`src/rtl/usb_pkg.sv`:
```
// ---------------------------------------------------------------------------
// usb_pkg
// Shared types and constants for the USB-controller SPI arbiter.
//   usb_state_t  : arbiter FSM state encoding
//   CMD_*        : field positions inside the SPI command byte
//   CNT_W        : width of the setup/hold interval counter
//   NUM_REQ      : number of requesters sharing the SPI link
// ---------------------------------------------------------------------------
package usb_pkg;

   typedef enum logic [2:0] {
      ST_IDLE  = 3'd0,
      ST_SETUP = 3'd1,
      ST_CMD   = 3'd2,
      ST_DATA  = 3'd3,
      ST_HOLD  = 3'd4,
      ST_DONE  = 3'd5
   } usb_state_t;

   // Command byte layout: [7:3] register address, [1] direction (1 = read).
   localparam int CMD_DIR_BIT  = 1;
   localparam int CMD_ADDR_MSB = 7;
   localparam int CMD_ADDR_LSB = 3;
   localparam int CMD_ADDR_W   = CMD_ADDR_MSB - CMD_ADDR_LSB + 1;

   localparam int CNT_W   = 4;
   localparam int NUM_REQ = 2;

   function automatic logic cmd_is_read(input logic [7:0] cmd);
      return cmd[CMD_DIR_BIT];
   endfunction

   function automatic logic [CMD_ADDR_W-1:0] cmd_addr(input logic [7:0] cmd);
      return cmd[CMD_ADDR_MSB:CMD_ADDR_LSB];
   endfunction

   // One-hot strobe for a two-requester index.
   function automatic logic [NUM_REQ-1:0] req_onehot(input logic idx);
      return idx ? 2'b10 : 2'b01;
   endfunction

endpackage

```
`src/rtl/usb_rr_picker.sv`:
```
// ---------------------------------------------------------------------------
// usb_rr_picker
// Two-way round-robin choice, purely combinational.
//   valid  [1:0] in  : requests present this cycle
//   last         in  : index that won the previous arbitration
//   winner       out : index to serve (meaningful only when any = 1)
//   any          out : at least one request present
// A lone request always wins; on a tie the index that did not win last
// time is chosen, so the two requesters alternate under full load.
// ---------------------------------------------------------------------------
module usb_rr_picker (
   input  logic [1:0] valid,
   input  logic       last,
   output logic       winner,
   output logic       any
);

   always_comb begin
      any    = |valid;
      winner = last;
      unique case (valid)
         2'b01:   winner = 1'b0;
         2'b10:   winner = 1'b1;
         2'b11:   winner = ~last;
         default: winner = last;
      endcase
   end

endmodule

```
`src/rtl/usb_spi_arbiter.sv`:
```
// ---------------------------------------------------------------------------
// usb_spi_arbiter
// Shares one SPI byte engine between two requesters talking to the USB
// controller. Each transaction is a command byte followed by a data byte
// inside a single chip-select low window, with programmable setup and hold
// intervals around the two bytes.
//
// Parameters
//   SS_SETUP_CYCLES : clocks from n_ss_out low to the first spi_start_out (1..15)
//   SS_HOLD_CYCLES  : clocks from the data spi_done_in to n_ss_out high (1..15)
//
// Ports
//   clk_in         in   system clock, rising edge
//   n_rst_in       in   asynchronous active-low reset
//   req_valid_in   in   [1:0]      per-requester request, held until accepted
//   req_cmd_in     in   [1:0][7:0] per-requester command byte
//   req_wdata_in   in   [1:0][7:0] per-requester data byte
//   req_ready_out  out  [1:0]      one-cycle accept pulse to the winner
//   req_done_out   out  [1:0]      one-cycle completion pulse to the winner
//   rdata_out      out  [7:0]      byte read in the data phase, held
//   spi_start_out  out            one-cycle start to the byte engine
//   spi_tx_out     out  [7:0]      byte to send, stable until spi_done_in
//   spi_done_in    in             byte-complete pulse from the engine
//   spi_rx_in      in   [7:0]      received byte, valid with spi_done_in
//   n_ss_out       out            USB controller chip select, active-low
//   grant_out      out            index of the current/last granted requester
//
// State table
//   state  | meaning
//   IDLE   | n_ss_out high, waiting for a request to accept
//   SETUP  | n_ss_out low, counting setup clocks before the command byte
//   CMD    | command byte in flight, waiting for spi_done_in
//   DATA   | data byte in flight, capture spi_rx_in on spi_done_in
//   HOLD   | n_ss_out still low, counting hold clocks
//   DONE   | n_ss_out high, req_done_out pulsed to the granted requester
// ---------------------------------------------------------------------------
module usb_spi_arbiter
   import usb_pkg::*;
#(
   parameter int SS_SETUP_CYCLES = 2,
   parameter int SS_HOLD_CYCLES  = 2
) (
   input  logic                    clk_in,
   input  logic                    n_rst_in,
   input  logic [NUM_REQ-1:0]      req_valid_in,
   input  logic [NUM_REQ-1:0][7:0] req_cmd_in,
   input  logic [NUM_REQ-1:0][7:0] req_wdata_in,
   output logic [NUM_REQ-1:0]      req_ready_out,
   output logic [NUM_REQ-1:0]      req_done_out,
   output logic [7:0]              rdata_out,
   output logic                    spi_start_out,
   output logic [7:0]              spi_tx_out,
   input  logic                    spi_done_in,
   input  logic [7:0]              spi_rx_in,
   output logic                    n_ss_out,
   output logic                    grant_out
);

   // The counter runs from 0 on state entry, so the terminal value is N-1.
   localparam logic [CNT_W-1:0] SETUP_LAST = CNT_W'(SS_SETUP_CYCLES - 1);
   localparam logic [CNT_W-1:0] HOLD_LAST  = CNT_W'(SS_HOLD_CYCLES - 1);

   usb_state_t          state, state_nxt;
   logic [CNT_W-1:0]    cnt, cnt_nxt;
   logic [7:0]          cmd_q, cmd_nxt;
   logic [7:0]          wdata_q, wdata_nxt;

   logic [NUM_REQ-1:0]  ready_nxt;
   logic [NUM_REQ-1:0]  done_nxt;
   logic [7:0]          rdata_nxt;
   logic                start_nxt;
   logic [7:0]          tx_nxt;
   logic                ss_n_nxt;
   logic                grant_nxt;

   logic                pick_winner;
   logic                pick_any;

   usb_rr_picker u_picker (
      .valid  (req_valid_in),
      .last   (grant_out),
      .winner (pick_winner),
      .any    (pick_any)
   );

   always_ff @(posedge clk_in or negedge n_rst_in) begin
      if (!n_rst_in) begin
         state         <= ST_IDLE;
         cnt           <= '0;
         cmd_q         <= '0;
         wdata_q       <= '0;
         req_ready_out <= '0;
         req_done_out  <= '0;
         rdata_out     <= '0;
         spi_start_out <= 1'b0;
         spi_tx_out    <= '0;
         n_ss_out      <= 1'b1;
         grant_out     <= 1'b1;
      end else begin
         state         <= state_nxt;
         cnt           <= cnt_nxt;
         cmd_q         <= cmd_nxt;
         wdata_q       <= wdata_nxt;
         req_ready_out <= ready_nxt;
         req_done_out  <= done_nxt;
         rdata_out     <= rdata_nxt;
         spi_start_out <= start_nxt;
         spi_tx_out    <= tx_nxt;
         n_ss_out      <= ss_n_nxt;
         grant_out     <= grant_nxt;
      end
   end

   always_comb begin
      state_nxt = state;
      cnt_nxt   = cnt;
      cmd_nxt   = cmd_q;
      wdata_nxt = wdata_q;
      ready_nxt = '0;
      done_nxt  = '0;
      rdata_nxt = rdata_out;
      start_nxt = 1'b0;
      tx_nxt    = spi_tx_out;
      ss_n_nxt  = n_ss_out;
      grant_nxt = grant_out;

      unique case (state)
         ST_IDLE: begin
            if (pick_any) begin
               ready_nxt = req_onehot(pick_winner);
               grant_nxt = pick_winner;
               cmd_nxt   = req_cmd_in[pick_winner];
               wdata_nxt = req_wdata_in[pick_winner];
               ss_n_nxt  = 1'b0;
               cnt_nxt   = '0;
               state_nxt = ST_SETUP;
            end
         end

         ST_SETUP: begin
            if (cnt == SETUP_LAST) begin
               start_nxt = 1'b1;
               tx_nxt    = cmd_q;
               state_nxt = ST_CMD;
            end else begin
               cnt_nxt = cnt + 1'b1;
            end
         end

         // A done that coincides with our own start pulse cannot belong to
         // the byte just launched, so it is ignored rather than double-starting.
         ST_CMD: begin
            if (spi_done_in && !spi_start_out) begin
               start_nxt = 1'b1;
               tx_nxt    = wdata_q;
               state_nxt = ST_DATA;
            end
         end

         ST_DATA: begin
            if (spi_done_in && !spi_start_out) begin
               rdata_nxt = spi_rx_in;
               cnt_nxt   = '0;
               state_nxt = ST_HOLD;
            end
         end

         ST_HOLD: begin
            if (cnt == HOLD_LAST) begin
               ss_n_nxt  = 1'b1;
               done_nxt  = req_onehot(grant_out);
               state_nxt = ST_DONE;
            end else begin
               cnt_nxt = cnt + 1'b1;
            end
         end

         // One extra cycle with n_ss_out high before IDLE can accept again;
         // together with the DONE cycle this gives two high clocks minimum.
         ST_DONE: begin
            state_nxt = ST_IDLE;
         end

         default: begin
            ss_n_nxt  = 1'b1;
            state_nxt = ST_IDLE;
         end
      endcase
   end

   a_start_single: assert property (@(posedge clk_in) disable iff (!n_rst_in)
      spi_start_out |=> !spi_start_out);

   a_start_in_window: assert property (@(posedge clk_in) disable iff (!n_rst_in)
      spi_start_out |-> !n_ss_out);

   a_ready_onehot: assert property (@(posedge clk_in) disable iff (!n_rst_in)
      $onehot0(req_ready_out));

   a_done_onehot: assert property (@(posedge clk_in) disable iff (!n_rst_in)
      $onehot0(req_done_out));

endmodule

```
`config.mk`:
```
export PLATFORM = asap7
export DESIGN_NAME = usb_spi_arbiter
export DESIGN_NICKNAME = d
export VERILOG_FILES = /design/src/rtl/usb_pkg.sv /design/src/rtl/usb_rr_picker.sv /design/src/rtl/usb_spi_arbiter.sv
export SDC_FILE = /design/constraint.sdc
export NUM_CORES = 1
export LEC_CHECK = 0
export ABC_AREA = 1
export BUFFER_PORTS_ARGS = -buffer_cell BUFx2_ASAP7_75t_R
export CORE_MARGIN = 1
export CORE_UTILIZATION = 55
export CORNER = BC
export DETAILED_ROUTE_END_ITERATION = 12
export GPL_TIMING_DRIVEN = 0
export PLACE_DENSITY_LB_ADDON = 0.08
export SLEW_MARGIN = 30
export SYNTH_ARGS = -nofsm -noshare
export SYNTH_HDL_FRONTEND = slang
export SYNTH_SLANG_ARGS = --single-unit
```
`constraint.sdc`:
```
# times in ps, capacitances in fF
create_clock -name clk_in -period 420 [get_ports clk_in]
set_input_delay 0 -clock clk_in [delete_from_list [all_inputs] [get_ports clk_in]]
set_output_delay 0 -clock clk_in [all_outputs]
set_load 3 [all_outputs]
```
Word level (Yosys, flattened, before mapping)
Cells that the tools add are included.
- input bits: 45
- register bits after elaboration: 46
- $lt $le $gt $ge: 1
- bitwise gates (word level): 2
- multiplexer cells: 30
- reductions and logical operators: 14
- add/subtract/negate cells: 1
- eq/ne operators: 15
- operators with widths (kind ; count):
    8-bit 2-to-1 mux ; 6
    8-bit case mux with 2 select lines ; 1
    3-bit 2-to-1 mux ; 5
    3-bit case mux with 5 select lines ; 1
    2-bit 2-to-1 mux ; 6
    4-bit 2-to-1 mux ; 3
    2-bit inequality test, second input constant ; 6
    4-bit case mux with 3 select lines ; 1
    3-bit by 2-bit equality test with 1-bit output, second input constant ; 2
    3-bit equality test, second input constant ; 2
    1-bit case mux with 3 select lines ; 2
    3-bit AND reduction ; 2
    5-bit AND reduction ; 1
    4-bit by 1-bit adder with 4-bit output, second input constant ; 1
    2-bit equality test, second input constant ; 2
    4-bit by 1-bit equality test with 1-bit output, second input constant ; 1
    1-bit 2-to-1 mux ; 4
    2-bit AND reduction ; 2
    4-bit AND reduction ; 1
    2-bit OR reduction ; 2
    4-bit OR reduction ; 1
    3-bit by 1-bit equality test with 1-bit output, second input constant ; 1
    3-bit logical NOT ; 1
    3-bit nonzero test ; 1
    7 further kinds ; 8

Depth between registers and ports, before layout
Gate-level depths: netlist (run 1).
- depth in word-level cells: 5
- gate-level depth with buffers: 9
- gate-level depth less buffers: 8

Hierarchy
From an unflattened synthesis (run 1), not the netlist that was laid out.
- cell total of the unflattened synthesis: 295
- area total of the unflattened synthesis: 39.876 um^2
- by module, submodules not included (module ; area each (um^2) ; cells an instance ; sequential area each (um^2) ; times used):
    usb_spi_arbiter ; 39.410 ; 291 ; 17.438 ; 1
    usb_rr_picker ; 0.467 ; 4 ; 0.000 ; 1

Least setup slack after synthesis (run 1)
Ideal clock, no wire load.
- path kind: reg2reg
- start point: register state[1]
- end point: register spi_tx_out[0]
- arrival time: 163.3 ps
- cell stages (with the launch flop): 10
- setup slack: 241.7 ps
- setup time: 15.0 ps
- path buffers: 1
- period minus slack after synthesis: 178.3 ps
- path through: DFFASRHQNx1 > BUFx12f > INVx8 > NAND3x2 > INVx2 > NOR2x2 > INVx2 > NAND2x2 > NAND2x1 > NAND2x1
- word-level cells in the longest chain between the ends: 3
- elaborated cells between the ends (all ways): 7
- those cells by class: eq/ne (4); mux (1); reduce/logical (2)
- RTL lines (element ; RTL line ; text):
    from (decl) ; usb_spi_arbiter.sv:63 ; usb_state_t state, state_nxt;
    from (signal assigned) ; usb_spi_arbiter.sv:100 ; state <= state_nxt;
    3-bit by 2-bit equality test with 1-bit output / 3-bit by 1-bit equality test with 1-bit output (equally long branches) ; usb_spi_arbiter.sv:127 ; unique case (state)
    2-bit inequality test (no source line) / 2-bit nonzero test (equally long branches) ; n/a ;
    3-bit AND reduction (no source line) ; n/a ;
    to (signal assigned) ; usb_spi_arbiter.sv:108 ; spi_tx_out <= tx_nxt;
    to (decl) ; usb_spi_arbiter.sv:52 ; output logic [7:0] spi_tx_out,
Parallel ways exist; a longest one is shown, timed or not.
A chain may end at the register's enable or synchronous reset.

Final worst setup path (run 1)
- start point: register state[1]
- end point: register wdata_q[6]
- word-level cells in the longest chain between the ends: 2
- RTL lines (element ; RTL line ; text):
    3-bit logical NOT ; usb_spi_arbiter.sv:127 ;
    2-bit AND reduction (no source line) ; n/a ;
    to (signal assigned) ; usb_spi_arbiter.sv:103 ; wdata_q <= wdata_nxt;
    to (decl) ; usb_spi_arbiter.sv:66 ; logic [7:0] wdata_q, wdata_nxt;
No other way between the ends.

==> summary.txt, run 1 <==
Yosys
  – Yosys Warn Count: 1
  – Sequential fraction of the synthesis area: 43.49%
  – Post-Syn Area: 40.10 um2
  – Largest cells by area after synthesis: DFFASRHQNx1, NAND2x1, NOR2x1
  – #FFs+latches synth: 46
  – Share of the synthesized area in the top cell type: 43.49%
  – Mapped Cells: 289
  – Mean post-synth cell area: 0.1387 um2
  – Yosys top cell by area: DFFASRHQNx1
  – Synth unique cells: 26

Die
  – Core Region: 70.96 um2
  – Top Ports: 68
  – Die area: 111.0 um2
  – # rows: 31
  – Die W: 10.54 um
  – Starting Density: 56.50%
  – Die height: 10.54 um

Layout
  – Share of cells above drive strength 1: 42.96%
  – # nets final: 577
  – Final Core Density: 82.27%
  – FILL cells: 301
  – Cell Count, Final, Fillers Out: 595
  – Commonest cells after routing, fill and taps aside: BUFx2, NAND2x1, DFFASRHQNx1, TIEHIx1, INVx1
  – Antenna cell count: 0
  – Post-route cell area: 58.38 um2
  – Area Overhead vs Synth: 45.60%
  – Most common cell after layout, fill and taps aside: BUFx2

Detailed routing
  – TritonRoute pass-1 iters: 4
  – Vias: 3583
  – Via density: 6.022
  – WL final: 1065 um
  – Routed Antenna Nets: 0
  – Routed len/inst: 1.790 um
  – Initial DRC Count: 27
  – Drc violations: 0

STA
  – Slew headroom: 61.33%
  – Hold WS: 4.356 ps
  – Slew at the pin with the worst max-slew slack: 123.8 ps
  – Setup Viol. Count Final: 0
  – Pins Over Slew Limit: 0
  – Fin crit share: 51.62%
  – RSZ-0062 raised after global routing: false
  – Clk_skew: 4.973 ps
  – Final Hold Fails: 0
  – Setup TNS: 0 ps
  – Fmax: 4.612 GHz
  – Setup ws final: 203.2 ps
  – Crit path time final: 216.8 ps

GRT
  – GR Util M4: 3.980%
  – Largest net degree at the start of global routing: 35
  – Vias in the first global route: 3260
  – GRT M3 Usage: 21.56%
  – First-pass GRT wire length: 1459 um
  – GR peak layer: M3
  – Overflow after GRT: 0
  – Overall Global Routing Usage: 10.22%
  – GR Util M2: 21.12%

Run status
  – Status: complete, no violations

Worst hold path
  – Hold-critical path depth: 5
  – WHS Endpoint: rdata_out[5]
  – Path type of the worst min-delay path: in -> reg
  – HP Start: spi_rx_in[5]

Place
  – Placed Cells: 463
  – Post-place instance area: 48.76 um2
  – Post-DP HPWL: 549.1 um
  – IO Port Bufs: 67
  – Worst slack at placement: 227.9 ps
  – GP Congestion: 0.5695

Setup path
  – Cells on worst reg2reg path: 9
  – Startpoint Class: flop
  – Required @ worst endpoint: 451 ps
  – Crit path kind: reg -> reg
  – WP data arrival: 248 ps
  – Critical path endpoint category: flop
  – R2R Setup Slk: 203 ps
  – Worst R2R Start: state[1]
  – Crit path max fanout: 10
  – Reg-to-Reg End: wdata_q[6]

CTS
  – # resized after CTS: 0
  – Hold_buf cts: 102
  – Clock transition at path regs: 31 ps
  – CTS HTree Levels: 2
  – Num Clock Sinks: 46
  – CTS Buf Count: 5
  – Latest clock arrival within the worst-skew pair: 43 ps
  – CTS Buffer Depth: 2
  – CTS tree: done
  – Post-CTS setup buffers: 0
  – Clk root buf: BUFx2

Power
  – Worst ir drop on vdd: 6.246 mV
  – Total power: 1.214 mW
  – Leakage power: 29.28 nW
  – PD cells: 20790 mW/mm2

Run
  – Max cap viols: 0
worst max-delay path by stage:
stage / slack [ps] / startpoint / endpoint / depth (start not counted)
floorplan: 242 / state[1] / spi_tx_out[0] / 9
global placement: 229 / state[1] / rdata_out[6] / 7
detailed placement: 228 / cnt[0] / spi_tx_out[1] / 7
CTS: 210 / state[1] / wdata_q[6] / 9
global route: 198 / state[1] / wdata_q[6] / 9
finish: 203 / state[1] / wdata_q[6] / 9
report_power, final:
part / switching [mW] / total (mW) / leakage [nW] / internal, mW
clock: 0.0543 / 0.0780 / 0.353 / 0.0236
sequential: 0.0480 / 0.312 / 5.16 / 0.264
combinational: 0.479 / 0.823 / 23.8 / 0.344
total: 0.582 / 1.21 / 29.3 / 0.632
per-layer routing:
layer / up-vias / routed length, um / share of wire (%)
M1: 1325 / - / -
M2: 1861 / 332 / 31
M3: 350 / 542 / 51
M4: 47 / 151 / 14
M5: 0 / 38 / 3.6
M6: 0 / 0 / 0
M7: - / 0 / 0
cell usage after synthesis (all sizes together):
master     instances
BUF                9
TIEHI              1
DFFASRHQN         46
AO21              18
NAND3             12
AOI211             1
OA21               2
NOR2              34
INV               53
OAI22              1
AOI22             17
XOR2               1
NAND2             78
AND3               3
AOI21              2
OAI21              9
AND2               2
cell type report:
type	count	area [um2]	area share, %
Multi-Input combinational cell	180	18.79	32.19
Sequential cell	46	17.44	29.87
Timing Repair Buffer	191	13.92	23.85
Inverter	53	2.581	4.421
Tie cell	46	2.012	3.447
Tap cell	62	1.808	3.097
Buffer	9	1.239	2.123
Clock buffer	7	0.5103	0.8741
Clock inverter	1	0.07290	0.1249
critical path, cell delays in order (launching register included):
cell         delay [ps]
DFFASRHQNx1          52
BUFx12f              19
NAND3x2              17
NOR2x2               13
INVx4                16
BUFx3                29
AOI22x1              15
BUFx2                18
NAND2x1               8
BUFx2                14
sequential cells by signal, indices dropped and copies added, names as in the netlist:
register / count
cmd_q: 8
spi_tx_out: 8
req_done_out: 2
req_ready_out: 2
spi_start_out: 1
cnt: 4
n_ss_out: 1
state: 3
rdata_out: 8
grant_out: 1
wdata_q: 8
logic make-up after synthesis:
| logic type | Yosys count | synth area share [%] |
|---|---|---|
| xor gates and xnor gates | 1 | 0.4000 |
| DFF | 46 | 43.49 |
| AOI/OAI and AO/OA | 50 | 14.62 |
| buffers and inverters | 62 | 9.527 |
| other | 1 | 0.1091 |
| and+or+nand+nor | 129 | 31.85 |
Note: power is estimated with default switching activity, not from simulation.
==> inputs of run 2 (changes only) <==
Settings changed: ABC_AREA 1 to 0, CORE_UTILIZATION 55 to 54.
Clock period 420 ps to 200 ps, I/O delays scaled along.
==> run 2 against run 1 <==
  * Non-clock buffer count down 35
  * Maximum frequency up 11%
  * Sequential cell count unchanged
  * Setup slack worse by 200 ps
  * Die area down 6.8%
  * Critical path type unchanged
  * Largest cell class is now registers
==> summary.txt, run 2 <==
Yosys
  – Sequential fraction of the synthesis area: 48.32%
  – Synth unique cells: 33
  – Mean post-synth cell area: 0.1455 um2
  – Largest cells by area after synthesis: DFFASRHQNx1, AO21x1, AND3x1
  – Post-Syn Area: 36.09 um2
  – Share of the synthesized area in the top cell type: 48.32%
  – Yosys top cell by area: DFFASRHQNx1
  – Top FF cell, synth: DFFASRHQNx1
  – Synth top cells by count: DFFASRHQNx1, INVx1, AO21x1, AND3x1, NAND2x1
  – Mapped Cells: 248
  – Most instantiated library cell after synthesis: DFFASRHQNx1
  – #FFs+latches synth: 46
  – Yosys Warn Count: 1
  – Ys async rst share: 100.0%

STA
  – Fin crit share: 97.28%
  – Slew headroom: 68.14%
  – RSZ-0062 raised after global routing: false
  – Setup TNS: 0 ps
  – Crit path time final: 194.6 ps
  – Pins Over Slew Limit: 0
  – Setup Viol. Count Final: 0
  – Fmax: 5.140 GHz
  – Slew at the pin with the worst max-slew slack: 101.9 ps
  – Clk_skew: 3.668 ps
  – Final Hold Fails: 0

Detailed routing
  – Routed len/inst: 1.470 um
  – TritonRoute pass-1 iters: 4
  – WL final: 748 um
  – Routed Antenna Nets: 0
  – Via density: 5.774
  – Vias: 2939
  – Initial DRC Count: 33
  – Drc violations: 0

CTS
  – Clock transition at path regs: 27 ps
  – CTS tree: done
  – CTS Buf Count: 5
  – CTS HTree Levels: 2
  – Num Clock Sinks: 46
  – Latest clock arrival within the worst-skew pair: 40 ps
  – CTS Buffer Depth: 2
  – Clk root buf: BUFx2

Setup path
  – R2R Setup Slk: 5 ps
  – Startpoint Class: flop
  – Cells on worst reg2reg path: 5
  – Reg-to-Reg End: cnt[3]
  – Required @ worst endpoint: 229 ps
  – Worst R2R Start: cnt[0]
  – Critical path endpoint category: flop
  – WP data arrival: 223 ps
  – Crit path max fanout: 6
  – Crit path kind: reg -> reg

Power
  – PD cells: 40640 mW/mm2
  – Leakage power: 25.59 nW
  – Worst ir drop on vdd: 9.071 mV

Worst hold path
  – HP Start: req_cmd_in[15]
  – Hold-critical path depth: 5
  – Path type of the worst min-delay path: in -> reg
  – WHS Endpoint: cmd_q[7]

Layout
  – Post-route cell area: 51.54 um2
  – Share of cells above drive strength 1: 49.67%
  – Commonest cells after routing, fill and taps aside: BUFx2, DFFASRHQNx1, TIEHIx1, INVx1, AO21x1
  – FILL cells: 278
  – Antenna cell count: 0
  – # nets final: 497
  – Area Overhead vs Synth: 42.83%
  – Most common cell after layout, fill and taps aside: BUFx2

Die
  – Starting Density: 56.90%
  – Die height: 10.17 um
  – Top Ports: 68
  – Core Region: 63.42 um2
  – Die W: 10.17 um
  – Die area: 103.5 um2
  – # rows: 29

Run
  – Max cap viols: 0

GRT
  – Overflow after GRT: 0
  – Overall Global Routing Usage: 9.494%
  – Vias in the first global route: 2871
  – First-pass GRT wire length: 1259 um
  – Largest net degree at the start of global routing: 31

Place
  – Post-DP HPWL: 505.2 um
  – Post-place instance area: 44.63 um2
  – IO Port Bufs: 67
  – GP Congestion: 0.5391

Run status
  – Status: complete, no violations
## run 2: what timing repair did
item / CTS / global route
endpoints found under the setup margin: 0 / 15
gates resized for setup: 0 / 2
hold buffers: 81 / 0
endpoints found under the hold margin: 72 / 0
setup buffers: 0 / 4
## run 2: final cells by class
type / count / area (um2) / area share (%)
repair buffers: 152 / 11.14 / 21.61
clock buffers: 6 / 0.5395 / 1.047
plain buffers: 13 / 1.458 / 2.829
well taps: 58 / 1.691 / 3.281
inverters: 32 / 1.458 / 2.829
multi-input cells: 156 / 15.80 / 30.66
tie cells: 46 / 2.012 / 3.904
flip-flops and latches: 46 / 17.44 / 33.83
## run 2: layer usage
metal | vias to the layer above | wire [um] | GRT usage [%]
M5 | 0 | 23 | 2.897
M3 | 206 | 381 | 19.94
M6 | 0 | 0 | 0
M2 | 1520 | 245 | 19.44
M4 | 25 | 98 | 4.150
M7 | - | 0 | 0
M1 | 1188 | - | -
## run 2: through the flow
stage	setup slack (ps)	cells	util (%)	power, mW	hold slack [ps]
CTS	3.616	505	80.53	2.069	3.965
detailed placement	8.352	418	70.37	1.816	15.01
global route	1.665	509	81.26	2.168	4.071
finish	5.441	509	81.26	2.095	4.765
floorplan	19.72	293	-	1.616	-25.79
global placement	10.11	418	70.37	1.802	14.91
## run 2: worst max-delay path by stage
stage	start	end	cells past startpoint
after global routing	grant_out	cmd_q[5]	7
after global placement	cnt[2]	spi_tx_out[7]	5
final	cnt[0]	cnt[3]	5
after detailed placement	cnt[2]	spi_tx_out[7]	5
after CTS	cnt[2]	spi_tx_out[0]	5
after floorplan	cnt[0]	cnt[3]	5
## run 2: report_power, final
part           internal, mW  total [mW]  switching [mW]  leakage (nW)
Clock                0.0565       0.156          0.0992         0.370
Combinational         0.661        1.25           0.587          19.9
Sequential            0.580       0.691           0.111          5.32
## run 2: kinds of logic after synthesis
family / after synthesis / synth area share, %
compound gates: 70 / 21.01
xor+xnor: 1 / 0.4444
buf+inv: 45 / 8.081
flops: 46 / 48.32
other cells: 1 / 0.1212
simple gates: 85 / 22.02
## run 2: critical path, stage by stage (launching register included)
cell and delay [ps]:
DFFASRHQNx1 59, INVx1 22, AND3x2 30, OR4x1 21
AND3x2 26, AO221x2 24
==> inputs of run 3 (changes only) <==
Settings changed: BUFFER_PORTS_ARGS -buffer_cell BUFx2_ASAP7_75t_R to -buffer_cell BUFx4_ASAP7_75t_R, MAX_ROUTING_LAYER set to M5.
==> run 3 against run 2 <==
  * Utilization up 1.1 points
  * Critical path depth unchanged
  * Non-clock buffer count down 21
  * Largest power group unchanged
  * Highest routed layer unchanged
==> summary.txt, run 3 (synthesis results as in run 2) <==
Run status
  – Status: complete, no violations

Power
  – Worst ir drop on vdd: 9.135 mV
  – PD cells: 41880 mW/mm2
  – Leakage power: 26.88 nW

GRT
  – GRT M3 Usage: 21.76%
  – Overall Global Routing Usage: 12.81%
  – GR peak layer: M3
  – GR Util M2: 19.32%
  – First-pass GRT wire length: 1289 um
  – Overflow after GRT: 0
  – Vias in the first global route: 2900
  – GR Util M4: 3.707%
  – Largest net degree at the start of global routing: 47

STA
  – Pins Over Slew Limit: 0
  – Fmax: 5.054 GHz
  – Setup ws final: 2.135 ps
  – Fin crit share: 98.93%
  – Crit path time final: 197.9 ps
  – Setup TNS: 0 ps
  – Slew headroom: 52.52%
  – Clk_skew: 4.057 ps
  – Slew at the pin with the worst max-slew slack: 151.9 ps
  – Final Hold Fails: 0
  – Setup Viol. Count Final: 0

Layout
  – # nets final: 476
  – Share of cells above drive strength 1: 47.45%
  – Antenna cell count: 0
  – Area Overhead vs Synth: 44.77%
  – Commonest cells after routing, fill and taps aside: BUFx2, BUFx4, DFFASRHQNx1, TIEHIx1, INVx1
  – Cell Count, Final, Fillers Out: 490
  – FILL cells: 296
  – Most common cell after layout, fill and taps aside: BUFx2

Die
  – Starting Density: 56.90%
  – Die area: 103.5 um2
  – Die W: 10.17 um
  – # rows: 29
  – Core Region: 63.42 um2
  – Top Ports: 68
  – Die height: 10.17 um

Place
  – Post-DP HPWL: 516.3 um
  – Worst slack at placement: 8.467 ps
  – Placed Cells: 418
  – GP Congestion: 0.5880
  – IO Port Bufs: 67

Detailed routing
  – Vias: 2931
  – Routed len/inst: 1.571 um
  – Routed Antenna Nets: 0
  – Drc violations: 0
  – WL final: 770 um
  – Initial DRC Count: 25
  – Via density: 5.982
  – TritonRoute pass-1 iters: 2

CTS
  – Clk root buf: BUFx2
  – CTS tree: done
  – Num Clock Sinks: 46
  – Latest clock arrival within the worst-skew pair: 41 ps
  – CTS Buf Count: 5
  – CTS Buffer Depth: 2
  – CTS HTree Levels: 2
  – Clock transition at path regs: 29 ps

Setup path
  – Required @ worst endpoint: 228 ps
  – Critical path endpoint category: flop
  – Crit path buf inv count: 1
  – Crit path max fanout: 10
  – Critical-path top delay cell: DFFASRHQNx1
  – WP data arrival: 226 ps
  – Largest stage delay, worst path: 58 ps
  – CP delay by family, top: flip-flops
  – Startpoint Class: flop
  – Crit path kind: reg -> reg
  – Worst path cell trace: AND2x2, AND5x2, OAI21x1, BUFx6f, AO21x2

Worst hold path
  – Path type of the worst min-delay path: in -> reg

Run
  – Max cap viols: 0
run 3: changes by cell type in the layout (fill, tap and decap cells not counted):
cell,before,now
BUFx3,6,4
BUFx2,157,72
BUFx4,0,67
BUFx12,0,1
run 3: routing by layer:
layer	vias to the layer above	wire length, um
M7	-	0
M6	0	0
M5	0	24
M4	25	91
M3	209	409
M2	1549	245
M1	1148	-
run 3: worst reg2reg max path, stage by stage (launching register included):
cell and delay [ps]:
DFFASRHQNx1 58, AND2x2 25, AND5x2 23, OAI21x1 34, BUFx6f 26, AO21x2 19
run 3: power by group:
group | internal [mW] | leakage [nW] | switching (mW)
Sequential | 0.580 | 5.32 | 0.111
Clock | 0.0967 | 0.641 | 0.106
Combinational | 0.708 | 20.9 | 0.585
Total | 1.39 | 26.9 | 0.802
run 3: area by class of cell:
| type | instances | area (um2) | area share, % |
|---|---|---|---|
| inverters | 32 | 1.458 | 2.791 |
| flip-flops and latches | 46 | 17.44 | 33.38 |
| repair buffers | 131 | 11.53 | 22.08 |
| tie cells | 46 | 2.012 | 3.852 |
| multi-input cells | 156 | 15.80 | 30.25 |
| clock buffers | 8 | 0.8456 | 1.619 |
| plain buffers | 13 | 1.458 | 2.791 |
| well taps | 58 | 1.691 | 3.238 |
run 3: worst paths after layout:
check	cells past startpoint	endpoint	startpoint	slack, ps
max reg2reg	5	spi_tx_out[0]	cnt[2]	2
min reg2reg	1	req_done_out[0]	grant_out	48
max	5	spi_tx_out[0]	cnt[2]	2
max in group asynchronous	3	n_ss_out	n_rst_in	126
min	4	state[0]	req_valid_in[1]	2
min in group asynchronous	3	wdata_q[4]	n_rst_in	9
run 3: stage by stage:
step	power, mW	hold WS [ps]	utilization [%]	cell area, um2
3_3_place_gp	1.865	17.64	73.45	46.58
6_report	2.188	1.809	82.37	52.24
5_1_grt	2.262	0.8903	82.37	52.24
3_5_place_dp	1.879	17.57	73.45	46.58
4_1_cts	2.168	0.2446	81.79	51.88
2_1_floorplan	1.616	-25.79	-	38.05
run 3: what timing repair did:
| action | CTS | global route |
|---|---|---|
| gates resized for setup | 0 | 2 |
| hold buffers | 61 | 1 |
| endpoints found under the setup margin | 0 | 12 |
| endpoints found under the hold margin | 72 | 1 |
| setup buffers | 0 | 2 |
